$ cat src/rtl/keypad_scanner_pkg.sv
// Shared FSM states, idle-row constant and hex key map for the keypad scanner.
package keypad_scanner_pkg;

  typedef enum logic [1:0] {
    SCAN     = 2'd0,
    DEBOUNCE = 2'd1,
    PRESSED  = 2'd2,
    RELEASE  = 2'd3
  } state_t;

  localparam logic [3:0] ROW_NONE = 4'b1111;

  // Board legend: r0: 1 2 3 A | r1: 4 5 6 B | r2: 7 8 9 C | r3: 0 F E D
  function automatic logic [3:0] kp_map(input logic [1:0] row, input logic [1:0] col);
    logic [3:0] code;
    code = 4'h0;
    case ({row, col})
      4'h0: code = 4'h1;
      4'h1: code = 4'h2;
      4'h2: code = 4'h3;
      4'h3: code = 4'hA;
      4'h4: code = 4'h4;
      4'h5: code = 4'h5;
      4'h6: code = 4'h6;
      4'h7: code = 4'hB;
      4'h8: code = 4'h7;
      4'h9: code = 4'h8;
      4'hA: code = 4'h9;
      4'hB: code = 4'hC;
      4'hC: code = 4'h0;
      4'hD: code = 4'hF;
      4'hE: code = 4'hE;
      4'hF: code = 4'hD;
      default: code = 4'h0;
    endcase
    return code;
  endfunction

endpackage

$ cat src/rtl/keypad_scanner_scan_tick_gen.sv
// Free-running divider: 1-clk tick on the last clk of every CLK_XTAL/CLK_SCAN period.
// Latency: first tick on clk PERIOD after reset; no backpressure, tick is never held off.
module scan_tick_gen #(
  parameter int CLK_XTAL = 50000000,
  parameter int CLK_SCAN = 1000
) (
  input  logic clk,
  input  logic rst,
  output logic tick
);

  localparam int PERIOD = CLK_XTAL / CLK_SCAN;
  localparam int W      = (PERIOD > 1) ? $clog2(PERIOD) : 1;
  localparam logic [W-1:0] LAST = W'(PERIOD - 1);

  logic [W-1:0] cnt;

  assign tick = (cnt == LAST);

  always_ff @(posedge clk or posedge rst) begin
    if (rst) begin
      cnt <= '0;
    end else if (tick) begin
      cnt <= '0;
    end else begin
      cnt <= cnt + W'(1);
    end
  end

endmodule

$ cat src/rtl/keypad_scanner.sv
// 4x4 keypad scanner: synced rows, one column per tick, debounced press/release, last-4-key register.
// Latency: DEBOUNCE_SCANS-1 ticks after first stable sample +1 clk; no backpressure, key_valid is a bare pulse.
module keypad_scanner
  import keypad_scanner_pkg::*;
#(
  parameter int CLK_XTAL       = 50000000,
  parameter int CLK_SCAN       = 1000,
  parameter int DEBOUNCE_SCANS = 4
) (
  input  logic        clk,
  input  logic        rst,
  input  logic [3:0]  rows,
  output logic [3:0]  cols,
  output logic [3:0]  key_code,
  output logic        key_valid,
  output logic        key_held,
  output logic [15:0] digits
);

  localparam int CNT_W = $clog2(DEBOUNCE_SCANS + 1);
  localparam logic [CNT_W-1:0] CNT_DONE = CNT_W'(DEBOUNCE_SCANS);

  logic             scan_tick;
  logic [3:0]       sync_a, sync_b;
  state_t           state, state_nxt;
  logic [1:0]       col, col_nxt;
  logic [1:0]       row_lat, row_lat_nxt;
  logic [CNT_W-1:0] cnt, cnt_nxt, cnt_inc;
  logic [1:0]       row_act;
  logic             row_hit, row_up;
  logic             accept, release_done;
  logic [3:0]       code;

  scan_tick_gen #(
    .CLK_XTAL (CLK_XTAL),
    .CLK_SCAN (CLK_SCAN)
  ) u_tick (
    .clk  (clk),
    .rst  (rst),
    .tick (scan_tick)
  );

  assign cols    = ~(4'b0001 << col);
  assign cnt_inc = cnt + CNT_W'(1);
  assign row_up  = sync_b[row_lat];
  assign code    = kp_map(row_lat_nxt, col);

  always_ff @(posedge clk or posedge rst) begin
    if (rst) begin
      sync_a <= ROW_NONE;
      sync_b <= ROW_NONE;
    end else begin
      sync_a <= rows;
      sync_b <= sync_a;
    end
  end

  // Lowest-index low row wins when several keys share the driven column.
  always_comb begin
    row_hit = (sync_b != ROW_NONE);
    row_act = 2'd0;
    for (int r = 3; r >= 0; r--) begin
      if (!sync_b[r]) row_act = 2'(r);
    end
  end

  always_ff @(posedge clk or posedge rst) begin
    if (rst) begin
      state   <= SCAN;
      col     <= 2'd0;
      row_lat <= 2'd0;
      cnt     <= '0;
    end else begin
      state   <= state_nxt;
      col     <= col_nxt;
      row_lat <= row_lat_nxt;
      cnt     <= cnt_nxt;
    end
  end

  always_comb begin
    state_nxt    = state;
    col_nxt      = col;
    row_lat_nxt  = row_lat;
    cnt_nxt      = cnt;
    accept       = 1'b0;
    release_done = 1'b0;
    if (scan_tick) begin
      case (state)
        SCAN: begin
          if (row_hit) begin
            row_lat_nxt = row_act;
            cnt_nxt     = CNT_W'(1);
            if (DEBOUNCE_SCANS == 1) begin
              state_nxt = PRESSED;
              accept    = 1'b1;
            end else begin
              state_nxt = DEBOUNCE;
            end
          end else begin
            col_nxt = col + 2'd1;
          end
        end
        DEBOUNCE: begin
          if (row_hit && (row_act == row_lat)) begin
            cnt_nxt = cnt_inc;
            if (cnt_inc == CNT_DONE) begin
              state_nxt = PRESSED;
              accept    = 1'b1;
            end
          end else begin
            state_nxt = SCAN;
            col_nxt   = col + 2'd1;
          end
        end
        PRESSED: begin
          if (row_up) begin
            cnt_nxt = CNT_W'(1);
            if (DEBOUNCE_SCANS == 1) begin
              state_nxt    = SCAN;
              release_done = 1'b1;
              col_nxt      = col + 2'd1;
            end else begin
              state_nxt = RELEASE;
            end
          end
        end
        RELEASE: begin
          if (row_up) begin
            cnt_nxt = cnt_inc;
            if (cnt_inc == CNT_DONE) begin
              state_nxt    = SCAN;
              release_done = 1'b1;
              col_nxt      = col + 2'd1;
            end
          end else begin
            state_nxt = PRESSED;
          end
        end
        default: state_nxt = SCAN;
      endcase
    end
  end

  always_ff @(posedge clk or posedge rst) begin
    if (rst) begin
      key_code  <= 4'h0;
      key_valid <= 1'b0;
      key_held  <= 1'b0;
      digits    <= 16'h0000;
    end else begin
      key_valid <= accept;
      if (accept) begin
        key_code <= code;
        digits   <= {digits[11:0], code};
        key_held <= 1'b1;
      end else if (release_done) begin
        key_held <= 1'b0;
      end
    end
  end

endmodule
$ cat config.mk
export PLATFORM = ihp-sg13g2
export DESIGN_NAME = keypad_scanner
export DESIGN_NICKNAME = d
export VERILOG_FILES = /design/src/rtl/keypad_scanner_pkg.sv /design/src/rtl/keypad_scanner_scan_tick_gen.sv /design/src/rtl/keypad_scanner.sv
export SDC_FILE = /design/constraint.sdc
export NUM_CORES = 1
export LEC_CHECK = 0
export BUFFER_PORTS_ARGS = -buffer_cell sg13g2_buf_2
export CAP_MARGIN = 20
export CELL_PAD_IN_SITES_DETAIL_PLACEMENT = 2
export CELL_PAD_IN_SITES_GLOBAL_PLACEMENT = 2
export CORE_MARGIN = 22
export CORE_UTILIZATION = 30
export CTS_CLUSTER_SIZE = 5
export DETAILED_ROUTE_END_ITERATION = 16
export HOLD_SLACK_MARGIN = 0.1
export PLACE_DENSITY_LB_ADDON = 0.1
export SLEW_MARGIN = 40
export SYNTH_ARGS = -nofsm -noshare
export SYNTH_HDL_FRONTEND = slang
export SYNTH_SLANG_ARGS = --single-unit
$ cat constraint.sdc
create_clock -name clk -period 1.7 [get_ports clk]
set_input_delay 0.085 -clock clk [delete_from_list [all_inputs] [get_ports clk]]
set_output_delay 0.085 -clock clk [all_outputs]
set_load 0.01 [all_outputs]
# Yosys cells after proc, flatten, opt, wreduce, memory -nomap -nowiden
# Memories as Yosys holds them, arrays and structs flattened.
# Cells that the tools add are included.
totals:
  regBits: 55
  word_cells: 77
  memories: 1
  mem_bits_ro: 64
op_classes:
  n_addsub: 3
  shifts: 1
  n_bitwise: 1
  n_eq_ne: 16
  magnitude_cmp: 1
  n_reduce_logical: 7
  mux: 36
memory_table:
  columns: ["name", "depth", "width", "rd", "rd_ports_with_merged_regs", "wr", "line_no", "source"]
  rows:
  - ["(name not given)", 16, 4, 1, 0, 0, "keypad_scanner_pkg.sv:17", "case ({row, col})"]
ops:
  columns: ["operator", "n"]
  rows:
  - ["2-bit two-way mux", 17]
  - ["16-bit by 1-bit adder with 16-bit output, second input constant", 1]
  - ["16-bit == test, second input constant", 1]
  - ["16-bit two-way mux", 1]
  - ["2-bit inequality test, second input constant", 7]
  - ["3-bit two-way mux", 4]
  - ["3-bit case mux with 4 select lines", 1]
  - ["1-bit two-way mux", 10]
  - ["5-bit AND reduction", 2]
  - ["2-bit case mux with 4 select lines", 1]
  - ["3-bit inequality test, second input constant", 2]
  - ["2-bit case mux with 3 select lines", 1]
  - ["6-bit AND reduction", 1]
  - ["2-bit == test, second input constant", 2]
  - ["4-bit inequality test, second input constant", 1]
  - ["4-bit inverter", 1]
  - ["1-bit by 2-bit << shifter with 4-bit output, first input constant", 1]
  - ["3-bit by 1-bit adder with 3-bit output, second input constant", 1]
  - ["3-bit == test, second input constant", 1]
  - ["2-bit by 3-bit less-than comparator with 1-bit output, second input constant", 1]
  - ["3-bit nonzero test", 1]
  - ["2-bit by 1-bit adder with 2-bit output, second input constant", 1]
  - ["1-bit binary-select mux with 2-bit select", 1]
  - ["2-bit by 1-bit == test with 1-bit output, second input constant", 1]
  - ["4 further kinds", 4]

# Logic depth before layout (Yosys ltp)
# Gate-level depths: netlist of the first run.
logic_depth:
  depth_word: 10
  mapped_depth: 9
  ltp_nobuf: 8

# Hierarchy
# A second synthesis of the first run with hierarchy kept.
hier_totals:
  hier_cells: 231
  area_unflattened_um2: 4376.2
by_module_without_submodules:
  columns: ["mod", "n_inst", "cells_per_inst", "area_per_inst_um2"]
  rows:
  - ["keypad_scanner", 1, 162, 3013.6]
  - ["scan_tick_gen", 1, 69, 1362.6]

# Worst setup path before layout of the first run
# Ideal clock, no wire load.
synth_path:
  path_type: "reg2reg"
  startpoint: "register u_tick.cnt[0]"
  endpoint: "register digits[1]"
  setup_time_ps: 118
  setup_slack_ps: 286
  synth_period_minus_slack_ps: 1414
  t_arrival_ps: 1296
  stages_incl_launch_ff: 10
  path_cell_list: "dfrbpq_1 -> and4_1 -> buf_8 -> nand3_1 -> or4_1 -> a21o_1 -> buf_4 -> or4_1 -> nand4_1 -> mux2_1"
synth_between:
  elab_chain_cells: 3
synth_rtl:
  columns: ["item", "line_no", "source"]
  rows:
  - ["start, declared", "keypad_scanner_scan_tick_gen.sv:16", "logic [W-1:0] cnt;"]
  - ["start signal, assigned", "keypad_scanner_scan_tick_gen.sv:26", "cnt <= cnt + W'(1);"]
  - ["16-bit == test (*)", "keypad_scanner_scan_tick_gen.sv:18", "assign tick = (cnt == LAST);"]
  - ["2-bit two-way mux", "keypad_scanner.sv:88", "if (scan_tick) begin"]
  - ["memory 16 x 4 bit", null, null]
  - ["end signal, assigned", "keypad_scanner.sv:155", "digits <= {digits[11:0], code};"]
  - ["end, declared", "keypad_scanner.sv:17", "output logic [15:0] digits"]
# Mark *: on every way between the ends. The rest lies on a longest branch, timed or not.
# A chain may end at the register's enable or synchronous reset.

# Worst setup path after layout of the first run
# Same ends and word-level chain as after synthesis.

==> impl_metrics.yaml, run 1 <==
logic_synthesis:
  synth_seq_cells: 51
  synth.area.top_cells: "dfrbpq_1 58%, mux2_1 6.7%, xnor2_1 3.0%, nor2_1 2.9%, o21ai_1 2.7%"
  avgSynthCellArea_um2: 19.5
  synthCells: 221
  ys.flop_type: "dfrbpq_1"
  yosysUniqueCellTypes: 33
  yosysTopAreaCellShare_pct: 58.0
  syn_nets: 227
  synth_top_area_cell: "dfrbpq_1"
  yosys_warnings: 1
  ys_seq_area_share_pct: 58.0
  syn_area_um2: 4310
critical_path:
  critPathRequiredTime_ns: 1.83
  path_max_fanout: 8
  cp-start-kind: "flip-flop"
  path_class: "flip-flop to flip-flop"
  crit_arrival_ns: 1.69
  end_kind: "flip-flop"
placed_design:
  io_buffer_count: 31
  hpwl_um: 6040
  place_inst: 261
  globalplace.congestion: 0.483
  place_ws_ns: 0.118
floorplan:
  die_x_um: 164
  tap-cell-count: 0
  die_h_um: 164
  initial_core_util_pct: 30.8
  die-area_um2: 26800
  design.core.area_um2: 14000
  fp-row-count: 31
  ios: 32
layout:
  stdcell_count: 283
  drive_above_1_share_pct: 17.3
  fin_nets: 286
  antenna_cells: 0
  area_delta_synth_final_pct: 13.9
global_routing:
  grt_pass1_vias: 1936
  overflow: 0
  grt_antenna_before_repair: 0
  grt_pass1_wl_um: 12700
  grt_start_max_net_pins: 9
  grt_usage_pct: 4.27
clock_network:
  htreeDepth: 3
  cts_made_buffers: 9
  clock_latency_ns: 0.24
  cts_buffer_depth: 2
  clkTransAtPathRegs_ns: 0.06
  cts-root-buf: "buf_4"
  cts_sinks: 51
  cts_tree: "built"
route:
  via_per_inst: 6.10
  drt_iter0_drc: 68
  drc: 0
  vias: 1725
  wl_metal4_um: 17
  dr_wl_metal3_um: 3570
  metal2_length_um: 4370
  detail-route-antenna-nets: 0
  top_layer: "Metal4"
  dr.pass1.iters: 4
  routed_wl_um: 7960
  wire_per_inst_um: 28.1
power:
  power.density_nw_per_um2: 435
  total_power_mw: 2.13
  ir_drop_mv: 2.79
  leakagePower_nw: 581
sta:
  slew_headroom_pct: 90.2
  tightest_slew_ns: 0.246
  hold_violations: 0
  period_minus_slack_ns: 1.56
  fin_crit_sh_pct: 91.9
  report.final.setup_viol: 0
  max_freq_ghz: 0.640
  skew_ns: 0.0101
  drv_fanout: 0
  slew_viol_final: 0
  setup_slack_ns: 0.137
job:
  drv_cap: 0
run_status:
  status: "complete, no violations"
hold_path:
  hold_path_class: "primary input to asynchronous set/reset pin"
## layer usage
| layer | vias up | global-route usage (%) |
|---|---|---|
| Metal1 | 921 | - |
| Metal4 | 0 | 0 |
| Metal3 | 6 | 6.98 |
| Metal2 | 798 | 10.5 |
| Metal5 | - | 0 |
## power by group
group	internal, mW	total, mW	switching [mW]
Sequential	1.61	1.61	0.00385
Combinational	0.0172	0.0432	0.0259
Clock	0.204	0.479	0.274
Total	1.83	2.13	0.304
## Yosys cell counts, types with 4 or more instances
master    instances
nand2_1          12
or2_1             5
o21ai_1          13
nand3_1           9
dfrbpq_1         51
nand4_1           6
nand2b_1          5
and4_1            4
mux2_1           16
a21o_1            4
a21oi_1           7
xor2_1            8
nor2_1           17
xnor2_1           9
buf_1             5
inv_1            17
and2_1            5
## placed cells by master (no fill, tap or decap), drive strengths merged
master	synthesis	layout
a21o	4	4
a21oi	7	7
a221oi	2	2
a22oi	1	1
and2	5	5
and3	2	2
and4	4	4
buf	10	63
dfrbpq	51	51
dlygate4sd3	0	4
inv	18	23
mux2	16	16
mux4	1	1
nand2	12	12
nand2b	5	5
nand3	9	9
nand3b	2	2
nand4	6	6
nor2	18	18
nor2b	3	3
nor3	3	3
nor4	3	3
o21ai	13	13
or2	5	5
or3	1	1
or4	3	3
xnor2	9	9
xor2	8	8
## cells by family after synthesis
group           after synthesis  share of synthesized area (%)
simple gates                 81                           17.6
flops                        51                           58.0
xor+xnor                     17                           5.73
mux                          17                           7.62
compound gates               27                           6.32
buf+inv                      28                           4.76
## cell type report
class	instances	area [um2]
flip-flops and latches	51	2500
inverters	18	103
clock buffers	9	131
multi-input cells	142	1610
clock inverters	5	27.2
repair buffers	58	539
fillers	949	9100
## worst max-delay path: stages, from the launching register on
cell,delay (ns)
dfrbpq_1,0.23
and4_1,0.23
nand3_1,0.17
nor4_1,0.23
a21o_1,0.22
or4_1,0.12
nand4_1,0.12
mux2_1,0.14
## worst paths after layout
check | cells after the start | slack, ns | endpoint | from
max | 7 | 0.14 | digits[1] | u_tick.cnt[0]
min | 2 | 0.15 | digits[2] | rst
max reg2reg | 7 | 0.14 | digits[1] | u_tick.cnt[0]
min reg2reg | 0 | 0.20 | sync_b[1] | sync_a[1]
max in group asynchronous | 4 | 1.11 | u_tick.cnt[4] | rst
min in group clk | 0 | 0.20 | sync_b[1] | sync_a[1]
## repair_timing
item | in CTS | in global routing
gates resized for setup | 0 | 2
setup buffers | 0 | 4
hold buffers | 4 | 0
endpoints found under the setup margin | 0 | 17
hold endpoints to repair | 4 | 0
## flip-flops by register name, summed over array words and instances (netlist names)
name / flops
u_tick.cnt: 16
sync_a: 4
row_lat: 2
col: 2
digits: 16
key_valid: 1
sync_b: 4
cnt: 3
key_held: 1
state: 2
## stage by stage
step           hold WS, ns  instance area, um2  util [%]  TNS (ns)
2_1_floorplan        0.136                4310         -         0
3_3_place_gp         0.184                4640      33.1         0
3_5_place_dp         0.186                4640      33.1         0
4_1_cts              0.160                4860      34.7         0
5_1_grt              0.169                4910      35.0   -0.0259
6_report             0.148                4910      35.0         0
Power figures use the tool's default switching activity.
==> run 2, diff against run 1 <==
ABC_AREA = 1   (was not set)
==> run 2 against run 1 <==
Against the previous run:
- setup slack better by 0.097 ns
- clock power shrank 2%
- count of clock-buffer cells in the layout stayed put
- worst hold slack improved by 0.049 ns
- sequential power is essentially flat
- critical path depth rose by 3
- global-route usage rose by 0.13 points
- die area down 0.65%
- non-clock buffer count fell by 7
- critical path type unchanged
==> impl_metrics.yaml, run 2 <==
run_status:
  status: "complete, no violations"
critical_path:
  r2r_end: "key_held"
  path_class: "flip-flop to flip-flop"
  ff2ff_setup_slack_ns: 0.23
  startpoint: "u_tick.cnt[0]"
  setup.worst_path.end: "key_held"
  rr_startpoint: "u_tick.cnt[0]"
  crit_arrival_ns: 1.59
  critPathRequiredTime_ns: 1.83
  cp-start-kind: "flip-flop"
  reg2reg_depth: 10
  path_max_fanout: 3
  end_kind: "flip-flop"
route:
  routed_wl_um: 7980
  wire_per_inst_um: 24.5
  dr_wl_metal3_um: 3580
  drt_iter0_drc: 42
  detail-route-antenna-nets: 0
  vias: 1802
  metal2_length_um: 4370
  wl_metal4_um: 26
  via_per_inst: 5.53
  drc: 0
  dr.pass1.iters: 3
logic_synthesis:
  synthCells: 267
  syn_nets: 273
  ys.flop_type: "dfrbpq_1"
  syn_area_um2: 4270
  synth_top_area_cell: "dfrbpq_1"
  yosysMostFrequentCell: "dfrbpq_1"
  synth_common_cells: "51 x dfrbpq_1, 46 x inv_1, 44 x nand2_1"
  yosys_warnings: 1
  yosysTopAreaCellShare_pct: 58.5
  yosysUniqueCellTypes: 24
  ys_seq_area_share_pct: 58.5
  avgSynthCellArea_um2: 16.0
  synth.area.top_cells: "dfrbpq_1 59%, nand2_1 7.5%, inv_1 5.9%, nor2_1 4.6%, o21ai_1 4.5%"
  synth_seq_cells: 51
sta:
  report.final.setup_viol: 0
  period_minus_slack_ns: 1.47
  skew_ns: 0.00647
  rsz0062_at_grt: "false"
  slew_headroom_pct: 90.3
  timing.setup.tns_ns: 0
  tightest_slew_ns: 0.242
  drv_fanout: 0
  slew_viol_final: 0
  fin_crit_sh_pct: 86.2
  max_freq_ghz: 0.682
  hold_violations: 0
clock_network:
  cts_setup_buffers: 0
  cts_made_buffers: 9
  cts-root-buf: "buf_4"
  cts_buffer_depth: 2
  cts_sinks: 51
  cts_tree: "built"
  htreeDepth: 3
  clock_latency_ns: 0.24
  clkTransAtPathRegs_ns: 0.05
layout:
  final_common_cell: "dfrbpq_1"
  stdcell_count: 326
  final_cell_mix: "51 x dfrbpq_1, 50 x inv_1, 44 x nand2_1, 34 x buf_2, 27 x nor2_1"
  fin_nets: 329
  largestRegisters: "digits (16), u_tick.cnt (16)"
  stdcell_area_um2: 4870
  area_delta_synth_final_pct: 14.1
  drive_above_1_share_pct: 16.3
  antenna_cells: 0
  fillCellCount: 977
power:
  power.density_nw_per_um2: 436
  leakagePower_nw: 574
  ir_drop_mv: 4.47
placed_design:
  dpl-instance-area_um2: 4630
  io_buffer_count: 31
  place_inst: 308
  hpwl_um: 6320
  globalplace.congestion: 0.487
floorplan:
  ios: 32
  design.core.area_um2: 13900
  tap-cell-count: 0
  die_h_um: 163
  initial_core_util_pct: 30.6
  die_x_um: 163
  die-area_um2: 26700
  fp-row-count: 31
hold_path:
  min_from: "sync_a[2]"
  hold_path_class: "flip-flop to flip-flop"
global_routing:
  grt_pass1_wl_um: 13100
  grt_antenna_before_repair: 0
  grt_usage_pct: 4.40
  overflow: 0
  grt_start_max_net_pins: 9
  grt_pass1_vias: 2033
job:
  drv_cap: 0
-- run 2: routing by layer --
layer / vias up / part of all wire (%) / track usage (%)
Metal1: 1000 / - / -
Metal4: 0 / 0.33 / 0
Metal2: 797 / 55 / 11.2
Metal5: - / 0 / 0
Metal3: 5 / 45 / 6.90
-- run 2: critical path: stages, from the launching register on --
cell,delay [ns]
dfrbpq_1,0.21
nand2_2,0.09
nor2_1,0.10
nand2_1,0.13
nor4_2,0.19
nand2b_1,0.12
nor2_1,0.08
nand2_1,0.11
inv_1,0.07
nand3_1,0.12
a21o_1,0.13
-- run 2: worst min-delay path by stage --
stage | end | cells after the start
3_3_place_gp | sync_b[0] | 0
2_1_floorplan | sync_a[0] | 1
5_1_grt | sync_b[2] | 0
4_1_cts | sync_b[2] | 0
3_5_place_dp | sync_b[0] | 0
6_report | sync_b[2] | 0
-- run 2: stage by stage --
| stage | power, mW | worst slack (ns) | utilization (%) | hold slack (ns) |
|---|---|---|---|---|
| floorplan | 1.65 | 0.245 | - | 0.136 |
| global placement | 1.67 | 0.175 | 33.2 | 0.184 |
| detailed placement | 1.67 | 0.143 | 33.2 | 0.185 |
| CTS | 2.14 | 0.114 | 34.8 | 0.199 |
| global route | 2.19 | 0.0226 | 34.9 | 0.202 |
| finish | 2.12 | 0.234 | 34.9 | 0.197 |
-- run 2: repair_timing --
action,CTS,global route
hold buffers,4,0
endpoints found under the hold margin,4,0
gates resized for setup,0,3
endpoints found under the setup margin,0,3
-- run 2: cells by family (layout without fill, tap and decap cells) --
logic type / after synthesis / after routing / share of synthesized area [%]
flip-flops: 51 / 51 / 58.5
AO/OA/AOI/OAI: 36 / 36 / 7.78
AND/OR/NAND/NOR: 117 / 117 / 22.9
XOR/XNOR: 9 / 9 / 3.06
buffers and inverters: 52 / 111 / 6.93
multiplexers: 2 / 2 / 0.850
-- run 2: layout make-up --
type / count / area [um2] / share of cell area, %
clock inverter: 5 / 27.2 / 0.559
multi-input combinational: 164 / 1490 / 30.7
clock buffer: 9 / 131 / 2.68
sequential: 51 / 2500 / 51.3
inverter: 46 / 252 / 5.18
timing repair buffer: 51 / 468 / 9.61
-- run 2: report_power, final --
part	switching [mW]	total, mW	internal, mW
clock	0.264	0.469	0.204
sequential	0.00280	1.61	1.61
combinational	0.0256	0.0412	0.0155
total	0.293	2.12	1.83
